File: config.mk
export PLATFORM = ihp-sg13g2
export DESIGN_NAME = uart_tx
export DESIGN_NICKNAME = d
export VERILOG_FILES = /design/src/rtl/uart_pkg.sv /design/src/rtl/uart_bit_timer.sv /design/src/rtl/uart_tx.sv
export SDC_FILE = /design/constraint.sdc
export NUM_CORES = 1
export LEC_CHECK = 0
export BUFFER_PORTS_ARGS = -buffer_cell sg13g2_buf_4
export CAP_MARGIN = 20
export CORE_ASPECT_RATIO = 0.8
export CORE_UTILIZATION = 50
export DETAILED_ROUTE_END_ITERATION = 8
export PLACE_DENSITY = 0.76
export SLEW_MARGIN = 20
export SYNTH_ARGS = -nofsm -noshare
export SYNTH_HDL_FRONTEND = slang
export SYNTH_HIERARCHICAL = 1
export SYNTH_SLANG_ARGS = --single-unit
File: constraint.sdc
create_clock -name clk -period 2.8 [get_ports clk]
set_input_delay 0.14 -clock clk [delete_from_list [all_inputs] [get_ports clk]]
set_output_delay 0.14 -clock clk [all_outputs]
set_load 0.02 [all_outputs]
File: src/rtl/uart_pkg.sv
// uart_pkg: shared types and constants for the UART transmitter and receiver
package uart_pkg;
  typedef enum logic [1:0] {IDLE, START, DATA, STOP} uart_state_t;
  localparam int DATA_BITS = 8;
  localparam logic LINE_IDLE = 1'b1;
  localparam logic START_LEVEL = 1'b0;
  localparam int CNT_W = 12;
endpackage

File: src/rtl/uart_bit_timer.sv
// uart_bit_timer: BIT_TICKS-period counter with sync clear and a bit_end pulse
module uart_bit_timer
  import uart_pkg::*;
#(
  parameter int BIT_TICKS = 16
) (
  input  logic clk,
  input  logic clr,
  input  logic en,
  output logic bit_end
);
  logic [CNT_W-1:0] cnt;
  assign bit_end = en && cnt == CNT_W'(BIT_TICKS - 1);
  // count ticks within a bit, wrapping to 0 on the last tick
  always_ff @(posedge clk)
    cnt <= clr ? '0 : bit_end ? '0 : en ? cnt + 1'b1 : cnt;
endmodule

File: src/rtl/uart_tx.sv
// uart_tx: double-buffered 8N1/8N2 serial transmitter
module uart_tx
  import uart_pkg::*;
#(
  parameter int BIT_TICKS = 16,
  parameter int STOP_BITS = 1
) (
  input  logic       clk,
  input  logic       clr,
  input  logic [7:0] tx_data,
  input  logic       tx_load,
  input  logic       oe_clr,
  output logic       TxD,
  output logic       tdre,
  output logic       tx_busy,
  output logic       OE
);
  uart_state_t state, state_n;
  logic [DATA_BITS-1:0] hold, shift, shift_n;
  logic [3:0] bit_cnt, bit_cnt_n;
  logic bit_end, last_bit, last_stop, transfer, txd_n;
  assign last_bit = bit_cnt == 4'(DATA_BITS - 1);
  assign last_stop = bit_cnt == 4'(STOP_BITS - 1);
  assign transfer = !tdre && (state == IDLE || (state == STOP && bit_end && last_stop));
  assign tx_busy = state != IDLE;
  uart_bit_timer #(.BIT_TICKS(BIT_TICKS)) timer (
    .clk(clk),
    .clr(clr || transfer),
    .en(state != IDLE),
    .bit_end(bit_end)
  );
  // holding register, empty flag and sticky overrun (a new overrun beats oe_clr)
  always_ff @(posedge clk) begin
    if (clr) begin
      hold <= '0;
      tdre <= 1'b1;
      OE <= 1'b0;
    end else begin
      hold <= (tx_load && tdre) ? tx_data : hold;
      tdre <= transfer ? 1'b1 : tx_load ? 1'b0 : tdre;
      OE <= (tx_load && !tdre) || (OE && !oe_clr);
    end
  end
  // state, shifter, bit counter and the registered line output
  always_ff @(posedge clk) begin
    if (clr) begin
      state <= IDLE;
      shift <= '0;
      bit_cnt <= '0;
      TxD <= LINE_IDLE;
    end else begin
      state <= state_n;
      shift <= shift_n;
      bit_cnt <= bit_cnt_n;
      TxD <= txd_n;
    end
  end
  // next state plus shifter/bit-counter updates at bit boundaries
  always_comb begin
    state_n = state == IDLE  ? (transfer ? START : IDLE)
            : state == START ? (bit_end ? DATA : START)
            : state == DATA  ? (bit_end && last_bit ? STOP : DATA)
            : bit_end && last_stop ? (transfer ? START : IDLE) : STOP;
    shift_n = transfer ? hold : (state == DATA && bit_end) ? shift >> 1 : shift;
    bit_cnt_n = transfer ? 4'd0
              : (!bit_end || state == START) ? bit_cnt
              : ((state == DATA && last_bit) || (state == STOP && last_stop)) ? 4'd0
              : bit_cnt + 4'd1;
  end
  // line level for the coming cycle, so TxD only moves on bit boundaries
  always_comb
    txd_n = state_n == START ? START_LEVEL : state_n == DATA ? shift_n[0] : LINE_IDLE;
endmodule

==> impl_metrics.py, run 1 <==
metrics = {
    "run_status": {
        "status": "finished clean",
    },
    "critical_path": {
        "critPathKind": "flip-flop to flip-flop",
        "crit_chain": "nor2_1 -> inv_1 -> and4_1 -> and4_1 -> and2_1 -> nand3_1 -> a21oi_2 -> nor2_1 -> inv_2 -> or2_2 -> buf_1 -> nor2_2",
        "critical-path-slowest-cell": "dfrbpq_1",
        "critPathTopFamily": "simple AND/OR/NAND/NOR gates",
        "startpoint_type": "flip-flop",
        "cp_num_buf_inv": 3,
        "slowest_delay_ns": 0.23,
        "end_kind": "flip-flop",
        "arrival_ns": 2.03,
        "required_ns": 2.90,
        "path_max_fanout": 8,
    },
    "floorplan": {
        "start_util_pct": 51.61,
        "boundaryPins": 16,
        "core_area_sq_um": 6550,
        "die-width_microns": 126.9,
        "die_h_microns": 108.5,
        "n_tap_cell": 0,
        "die_area_sq_um": 13780,
        "rows": 19,
    },
    "finish": {
        "nets": 271,
        "areaGrowthSynthToFinish_pct": 17.39,
        "drive_gt1_share_pct": 15.38,
        "stdcell_area_sq_um": 3968,
        "fill_cells": 365,
        "diodes": 0,
        "postLayoutCoreUtil_pct": 60.58,
    },
    "clock_tree": {
        "clock_path_buffers": 2,
        "htreeDepth": 3,
        "tritoncts": "done",
        "cts_resized": 0,
        "clock-root-buffer": "buf_4",
        "post-cts-setup-buffers": 0,
        "cts_hold_buf": 0,
        "cts_buffers": 9,
        "cts.sinks": 37,
        "clock_latency_ns": 0.22,
        "clk_pin_slew_ns": 0.04,
    },
    "routing": {
        "wl_microns": 5181,
        "viasPerCell": 5.554,
        "via_count": 1444,
        "antenna_violating_nets_post_route": 0,
        "drt-pass1-iter-count": 4,
        "drt-initial-drc-count": 68,
        "wl_per_cell_microns": 19.93,
        "drcViolationCount": 0,
    },
    "pwr": {
        "power_density_nw_per_um2": 264.3,
        "ir_drop_mv": 2.280,
        "p_leak_nw": 174.3,
    },
    "synth": {
        "syn_inst": 197,
        "synth-seq-cells": 37,
        "synth.avg_cell_area_sq_um": 17.16,
        "ys_warn_count": 4,
        "synth_cell_types": 33,
        "synth_area_leaders": "dfrbpq_1 54%, nand2_1 6.4%, a21oi_1 5.1%",
        "yosys.area.top_type": "dfrbpq_1",
        "yosysTopAreaCellShare_pct": 53.63,
        "yosysSeqAreaShare_pct": 53.63,
        "synth_area_sq_um": 3380,
        "synth_ff_type": "dfrbpq_1",
    },
    "sta": {
        "period_needed_ns": 1.931,
        "relSlewSlack_pct": 85.68,
        "fmax_ghz": 0.5180,
        "worst_pin_slew_ns": 0.3590,
        "drv_fanout": 0,
        "finalHoldViolCount": 0,
        "drv_slew": 0,
        "rsz0062_at_grt": "false",
        "fin_tns_setup_ns": 0,
        "period_share_pct": 68.95,
        "finClkSkew_ns": 0.003531,
        "setup_viol": 0,
        "fin_ws_ns": 0.8694,
    },
    "global_routing": {
        "grt_pass1_vias": 1509,
        "grt_overflow": 0,
        "grt.total_usage_pct": 5.693,
        "grt_max_degree": 9,
        "antenna_found_initial": 0,
        "grt_pass1_wl_microns": 8611,
    },
    "placement": {
        "place_ws_ns": 0.8841,
        "io_buffer_count": 15,
        "placed_area_sq_um": 3821,
        "dp_hpwl_microns": 4032,
        "gp_congestion": 0.4734,
    },
    "flow_run": {
        "drv_cap": 0,
    },
    "worst_hold_path": {
        "min_path_type": "input pin to flip-flop",
    },
}
==> cell usage after synthesis (2+ instances only) <==
master	n
buf_1	3
and3_1	3
a21oi_1	19
nand2b_1	4
nor2_2	11
nor3_1	3
and4_1	3
xor2_1	11
dfrbpq_1	37
xnor2_1	2
o21ai_1	4
a22oi_1	11
and2_1	5
nor2_1	10
nand2_1	30
buf_8	2
nand3_1	8
nand4_1	3
buf_2	3
nor4_1	2
tiehi	2
inv_1	7
nor2b_1	4
==> cell type report <==
type                       count  area [sq um]  share of cell area, %
clock inverter                 3         16.33                 0.4115
clock buffer                   9         130.6                  3.292
inverter                       8         45.36                  1.143
multi-input combinational    142          1412                  35.57
timing repair buffer          24         283.0                  7.133
sequential                    37          1813                  45.68
tie                           37         268.5                  6.767
==> final timing paths <==
check / startpoint / to / slack (ns) / depth (start not counted)
max: state[0] / timer/cnt[1] / 0.87 / 12
min: tx_data[5] / hold[5] / 0.08 / 3
min reg2reg: hold[7] / shift[7] / 0.30 / 2
max reg2reg: state[0] / timer/cnt[1] / 0.87 / 12
==> worst min-delay path: cells and delay by family <==
family | cells | cell delay, ns
and+or+nand+nor | 1 | 0.03
buffers and inverters | 1 | 0.06
AOI/OAI and AO/OA | 1 | 0.05
==> cell usage in the layout (no fill, tap or decap), types with 5 or more instances in the layout <==
cell,synthesis,routed
buf_4,0,24
xor2_1,11,11
a22oi_1,11,11
a21oi_1,19,19
nor2_1,10,10
tiehi,2,37
inv_1,7,10
dfrbpq_1,37,37
nand2_1,30,30
nor2_2,11,11
buf_1,3,9
nand3_1,8,8
and2_1,5,5
==> routing by layer <==
layer	GRT usage, %	vias up	wire length, microns
Metal2	13.30	622	2593
Metal1	-	790	-
Metal3	9.692	32	2404
Metal5	0	-	0
Metal4	0.1340	0	183
==> report_power, final <==
group	switching (mW)	total (mW)	internal, mW
Combinational	0.0428	0.0696	0.0268
Sequential	0.00792	0.740	0.732
Clock	0.118	0.239	0.121
==> sequential cells by signal (all words and copies together), names as in the netlist <==
signal	cells
OE	1
tdre	1
state	2
shift	8
hold	8
bit_cnt	4
TxD	1
timer/cnt	12
==> through the flow <==
step	hold WS, ns	total power [mW]	instances
floorplan	0.2138	0.7919	232
global placement	0.2890	0.8162	248
finish	0.08405	1.049	260
CTS	0.06894	1.058	260
global route	0.06386	1.087	260
detailed placement	0.2948	0.8184	248
==> cell families (layout without fill, tap and decap cells) <==
kind of cell	count (synthesis)	after routing	share of synthesized area [%]
AOI/OAI and AO/OA	37	37	10.94
muxes	1	1	0.5368
and+or+nand+nor	91	91	24.69
DFF	37	37	53.63
other	2	37	0.4295
xor gates and xnor gates	13	13	5.583
buffers and inverters	16	44	4.187
(Power assumes the default switching activity.)
==> inputs of run 2 (changes only) <==
Settings changed: PLACE_DENSITY 0.76 to 0.78.
Clock period 2.8 ns to 1.76 ns, I/O delays scaled along.
==> impl_metrics.py, run 2 (synthesized netlist as in run 1, its figures left out) <==
metrics = {
    "run_status": {
        "status": "finished clean",
    },
    "clock_tree": {
        "clock_path_buffers": 2,
        "cts.sinks": 37,
        "clock-root-buffer": "buf_4",
        "clk_pin_slew_ns": 0.04,
        "tritoncts": "done",
        "cts_buffers": 9,
        "htreeDepth": 3,
        "clock_latency_ns": 0.23,
    },
    "finish": {
        "fill_cells": 348,
        "regArea_sq_um": 1814,
        "final_cell_mix": "37 x tiehi, 36 x dfrbpq_1, 30 x nand2_1, 24 x buf_4, 19 x a21oi_1",
        "largest_register_ffs": 12,
        "top_register": "timer/cnt",
        "multiInputGateArea_sq_um": 1415,
        "areaGrowthSynthToFinish_pct": 18.63,
        "final_common_cell": "tiehi",
        "stdcell_area_sq_um": 4010,
        "drive_gt1_share_pct": 17.42,
        "top_regs": "timer/cnt (12), hold (8), shift (8)",
        "nets": 275,
        "diodes": 0,
    },
    "routing": {
        "drt-metal2-wl_microns": 2643,
        "drt-initial-drc-count": 65,
        "wl_metal3_microns": 2557,
        "drcViolationCount": 0,
        "wl_per_cell_microns": 19.84,
        "highest_layer": "Metal4",
        "wl_microns": 5238,
        "viasPerCell": 5.394,
        "route.metal4.wl_microns": 37,
        "via_count": 1424,
        "antenna_violating_nets_post_route": 0,
        "drt-pass1-iter-count": 4,
    },
    "floorplan": {
        "start_util_pct": 51.61,
        "rows": 19,
        "n_tap_cell": 0,
        "die_area_sq_um": 13780,
        "boundaryPins": 16,
        "die_h_microns": 108.5,
        "core_area_sq_um": 6550,
        "die-width_microns": 126.9,
    },
    "placement": {
        "dp_hpwl_microns": 3985,
        "io_buffer_count": 15,
        "gp_congestion": 0.4712,
        "placed_area_sq_um": 3850,
        "place_ws_ns": 0.1074,
    },
    "sta": {
        "fmax_ghz": 0.6237,
        "worst_pin_slew_ns": 0.2466,
        "setup_viol": 0,
        "fin_ws_ns": 0.1567,
        "fin_tns_setup_ns": 0,
        "finClkSkew_ns": 0.005098,
        "rsz0062_at_grt": "false",
        "period_needed_ns": 1.603,
        "relSlewSlack_pct": 90.16,
        "drv_fanout": 0,
        "drv_slew": 0,
        "period_share_pct": 91.10,
        "finalHoldViolCount": 0,
    },
    "global_routing": {
        "grt_pass1_wl_microns": 8568,
        "grt_pass1_vias": 1501,
        "grt.total_usage_pct": 5.664,
        "antenna_found_initial": 0,
        "grt_max_degree": 9,
        "grt_overflow": 0,
    },
    "pwr": {
        "p_leak_nw": 175.6,
        "power_density_nw_per_um2": 419.9,
        "ir_drop_mv": 4.824,
    },
    "critical_path": {
        "critPathKind": "flip-flop to flip-flop",
        "arrival_ns": 1.70,
        "startpoint_type": "flip-flop",
        "end_kind": "flip-flop",
        "path_max_fanout": 6,
        "required_ns": 1.86,
    },
    "flow_run": {
        "drv_cap": 0,
    },
    "worst_hold_path": {
        "min_path_type": "input pin to flip-flop",
    },
}
==> run 2: timing repair <==
action,in CTS,in global routing
setup endpoints to repair,0,9
hold buffers,0,0
gates resized for setup,0,2
setup buffers,0,1
==> run 2: layout make-up <==
type	instances	area share (%)
multi-input cells	142	35.29
clock inverters	3	0.4072
inverters	8	1.176
tie cells	37	6.697
flip-flops and latches	37	45.25
clock buffers	9	3.258
repair buffers	28	7.919
==> run 2: layer usage <==
| metal | vias to the layer above | track usage (%) |
|---|---|---|
| Metal5 | - | 0 |
| Metal3 | 11 | 10.06 |
| Metal2 | 620 | 12.84 |
| Metal4 | 0 | 0 |
| Metal1 | 793 | - |
==> run 2: final timing paths <==
check / end / from / slack, ns / depth (start not counted)
max: TxD / state[0] / 0.16 / 11
min: shift[2] / clr / 0.02 / 2
max reg2reg: TxD / state[0] / 0.16 / 11
min reg2reg: hold[7] / hold[7] / 0.30 / 2
==> run 2: power by group <==
group | internal [mW] | switching (mW)
Sequential | 1.17 | 0.0126
Clock | 0.192 | 0.198
Combinational | 0.0463 | 0.0684
Total | 1.40 | 0.279
==> run 2: critical path, cell delays in order, from the launching register on <==
cell and delay, ns:
dfrbpq_2 0.22, nor2_1 0.07, inv_2 0.04, and4_1 0.14, and4_1 0.21, and2_1 0.14
nand3_1 0.11, a21oi_2 0.10, buf_2 0.13, buf_1 0.11, a21o_1 0.13, a22oi_1 0.07
==> run 2: per-stage QoR <==
stage | power (mW) | hold WS, ns | std cells | utilization, %
finish | 1.684 | 0.01591 | 264 | 61.22
global route | 1.744 | 0.002015 | 264 | 61.22
CTS | 1.689 | 0.01356 | 263 | 61.02
detailed placement | 1.304 | 0.2516 | 251 | 58.78
global placement | 1.301 | 0.2485 | 251 | 58.78
floorplan | 1.261 | 0.1618 | 232 | -
==> inputs of run 3 (changes only) <==
Settings changed: PLACE_DENSITY 0.78 to 0.73, REMOVE_ABC_BUFFERS from default to 1.
==> impl_metrics.py, run 3 (synthesized netlist as in run 1, its figures left out) <==
metrics = {
    "sta": {
        "worst_pin_slew_ns": 0.2661,
        "rsz0062_at_grt": "false",
        "relSlewSlack_pct": 89.39,
        "setup_viol": 0,
        "timing.hold.ws_ns": 0.02452,
        "drv_slew": 0,
        "drv_fanout": 0,
        "finClkSkew_ns": 0.004585,
        "fmax_ghz": 0.6325,
        "period_share_pct": 89.83,
        "period_needed_ns": 1.581,
        "finalHoldViolCount": 0,
    },
    "finish": {
        "stdcell_area_sq_um": 4024,
        "largest_register_ffs": 12,
        "final_cell_mix": "37 x tiehi, 36 x dfrbpq_1, 30 x nand2_1, 24 x buf_4, 19 x a21oi_1",
        "postLayoutCoreUtil_pct": 61.44,
        "fill_cells": 352,
        "top_regs": "timer/cnt (12), hold (8), shift (8)",
        "layout.cells.non_filler": 267,
        "diodes": 0,
        "final_common_cell": "tiehi",
        "top_register": "timer/cnt",
        "areaGrowthSynthToFinish_pct": 19.06,
        "nets": 278,
        "drive_gt1_share_pct": 16.10,
    },
    "pwr": {
        "p_total_mw": 1.677,
        "p_sw_mw": 0.2724,
        "intPower_mw": 1.404,
        "power_density_nw_per_um2": 416.6,
        "ir_drop_mv": 3.138,
        "swShare_pct": 16.25,
        "p_clk_share_pct": 22.9,
        "p_leak_nw": 174.5,
        "p_seq_share_pct": 70.2,
        "power.share.combinational_pct": 6.9,
    },
    "placement": {
        "dp.cells": 251,
        "gp_congestion": 0.4560,
        "placed_area_sq_um": 3845,
        "dp_hpwl_microns": 3905,
        "io_buffer_count": 15,
    },
    "global_routing": {
        "grt_max_degree": 9,
        "grt_overflow": 0,
        "grt_pass1_vias": 1511,
        "antenna_found_initial": 0,
        "grt_pass1_wl_microns": 8654,
        "grt.total_usage_pct": 5.708,
    },
    "routing": {
        "viasPerCell": 5.363,
        "drt-initial-drc-count": 89,
        "drt-pass1-iter-count": 4,
        "drt-metal2-wl_microns": 2812,
        "drcViolationCount": 0,
        "via_count": 1432,
        "route.metal4.wl_microns": 131,
        "wl_microns": 5265,
        "antenna_violating_nets_post_route": 0,
        "wl_metal3_microns": 2321,
        "wl_per_cell_microns": 19.72,
    },
    "floorplan": {
        "die-width_microns": 126.9,
        "die_h_microns": 108.5,
        "n_tap_cell": 0,
        "core_area_sq_um": 6550,
        "start_util_pct": 51.61,
        "die_area_sq_um": 13780,
        "boundaryPins": 16,
        "rows": 19,
    },
    "critical_path": {
        "critPathKind": "flip-flop to flip-flop",
        "arrival_ns": 1.69,
        "startpoint_type": "flip-flop",
        "end_kind": "flip-flop",
        "required_ns": 1.87,
        "path_max_fanout": 6,
    },
    "clock_tree": {
        "clock_latency_ns": 0.22,
        "htreeDepth": 3,
        "clk_pin_slew_ns": 0.04,
        "cts.sinks": 37,
        "cts_buffers": 9,
        "tritoncts": "done",
        "clock_path_buffers": 2,
        "clock-root-buffer": "buf_4",
    },
    "worst_hold_path": {
        "min_path_type": "input pin to flip-flop",
    },
    "run_status": {
        "status": "finished clean",
    },
    "flow_run": {
        "drv_cap": 0,
    },
}
## run 3: changes by cell type in the layout (fill, tap and decap cells not counted), sizes merged
| cell | before | now |
|---|---|---|
| buf | 37 | 40 |
## run 3: metrics by stage
stage | TNS [ns] | setup slack (ns)
after floorplan | -2.139 | -0.1911
after global placement | 0 | 0.2105
final | 0 | 0.1789
after detailed placement | 0 | 0.1192
after global routing | 0 | 0.03916
after CTS | 0 | 0.09960
## run 3: final timing paths
| check | depth (start not counted) | slack (ns) | from | endpoint |
|---|---|---|---|---|
| worst max-delay path | 12 | 0.18 | state[1] | timer/cnt[6] |
| worst min-delay path | 2 | 0.02 | clr | hold[1] |
| worst max register to register | 12 | 0.18 | state[1] | timer/cnt[6] |
| worst min register to register | 2 | 0.30 | hold[7] | shift[7] |
## run 3: cell type report
class	count	area (sq um)	share of cell area, %
flip-flops and latches	37	1814	45.09
multi-input cells	142	1412	35.08
repair buffers	31	337.5	8.386
tie cells	37	268.5	6.673
clock buffers	9	130.6	3.246
inverters	8	45.36	1.127
clock inverters	3	16.33	0.4058
## run 3: per-layer routing
| metal | GRT usage (%) | vias up | part of all wire, % |
|---|---|---|---|
| Metal2 | 13.51 | 607 | 53 |
| Metal3 | 9.692 | 19 | 44 |
| Metal5 | 0 | - | 0 |
| Metal4 | 0 | 0 | 2.5 |
| Metal1 | - | 806 | - |
## run 3: critical path: stages (launching register included)
cell      delay (ns)
dfrbpq_1        0.21
nor2_1          0.07
inv_1           0.06
and4_1          0.18
and4_1          0.17
and2_1          0.12
nand3_1         0.11
a21oi_2         0.11
nor2_1          0.07
inv_2           0.07
or2_2           0.12
buf_2           0.13
nor2_2          0.05
## run 3: what timing repair did
item,in CTS,in global routing
hold buffers,0,0
setup buffers,0,4
endpoints found under the setup margin,0,6
gates resized for setup,0,2
## run 3: power by group through the flow
stage | logic [mW] | clock network (mW) | registers, mW
after floorplan | 0.0594 | 0 | 1.19
after global placement | 0.109 | 0 | 1.19
after detailed placement | 0.110 | 0 | 1.19
final | 0.115 | 0.384 | 1.18
after global routing | 0.130 | 0.436 | 1.18
after CTS | 0.111 | 0.397 | 1.18
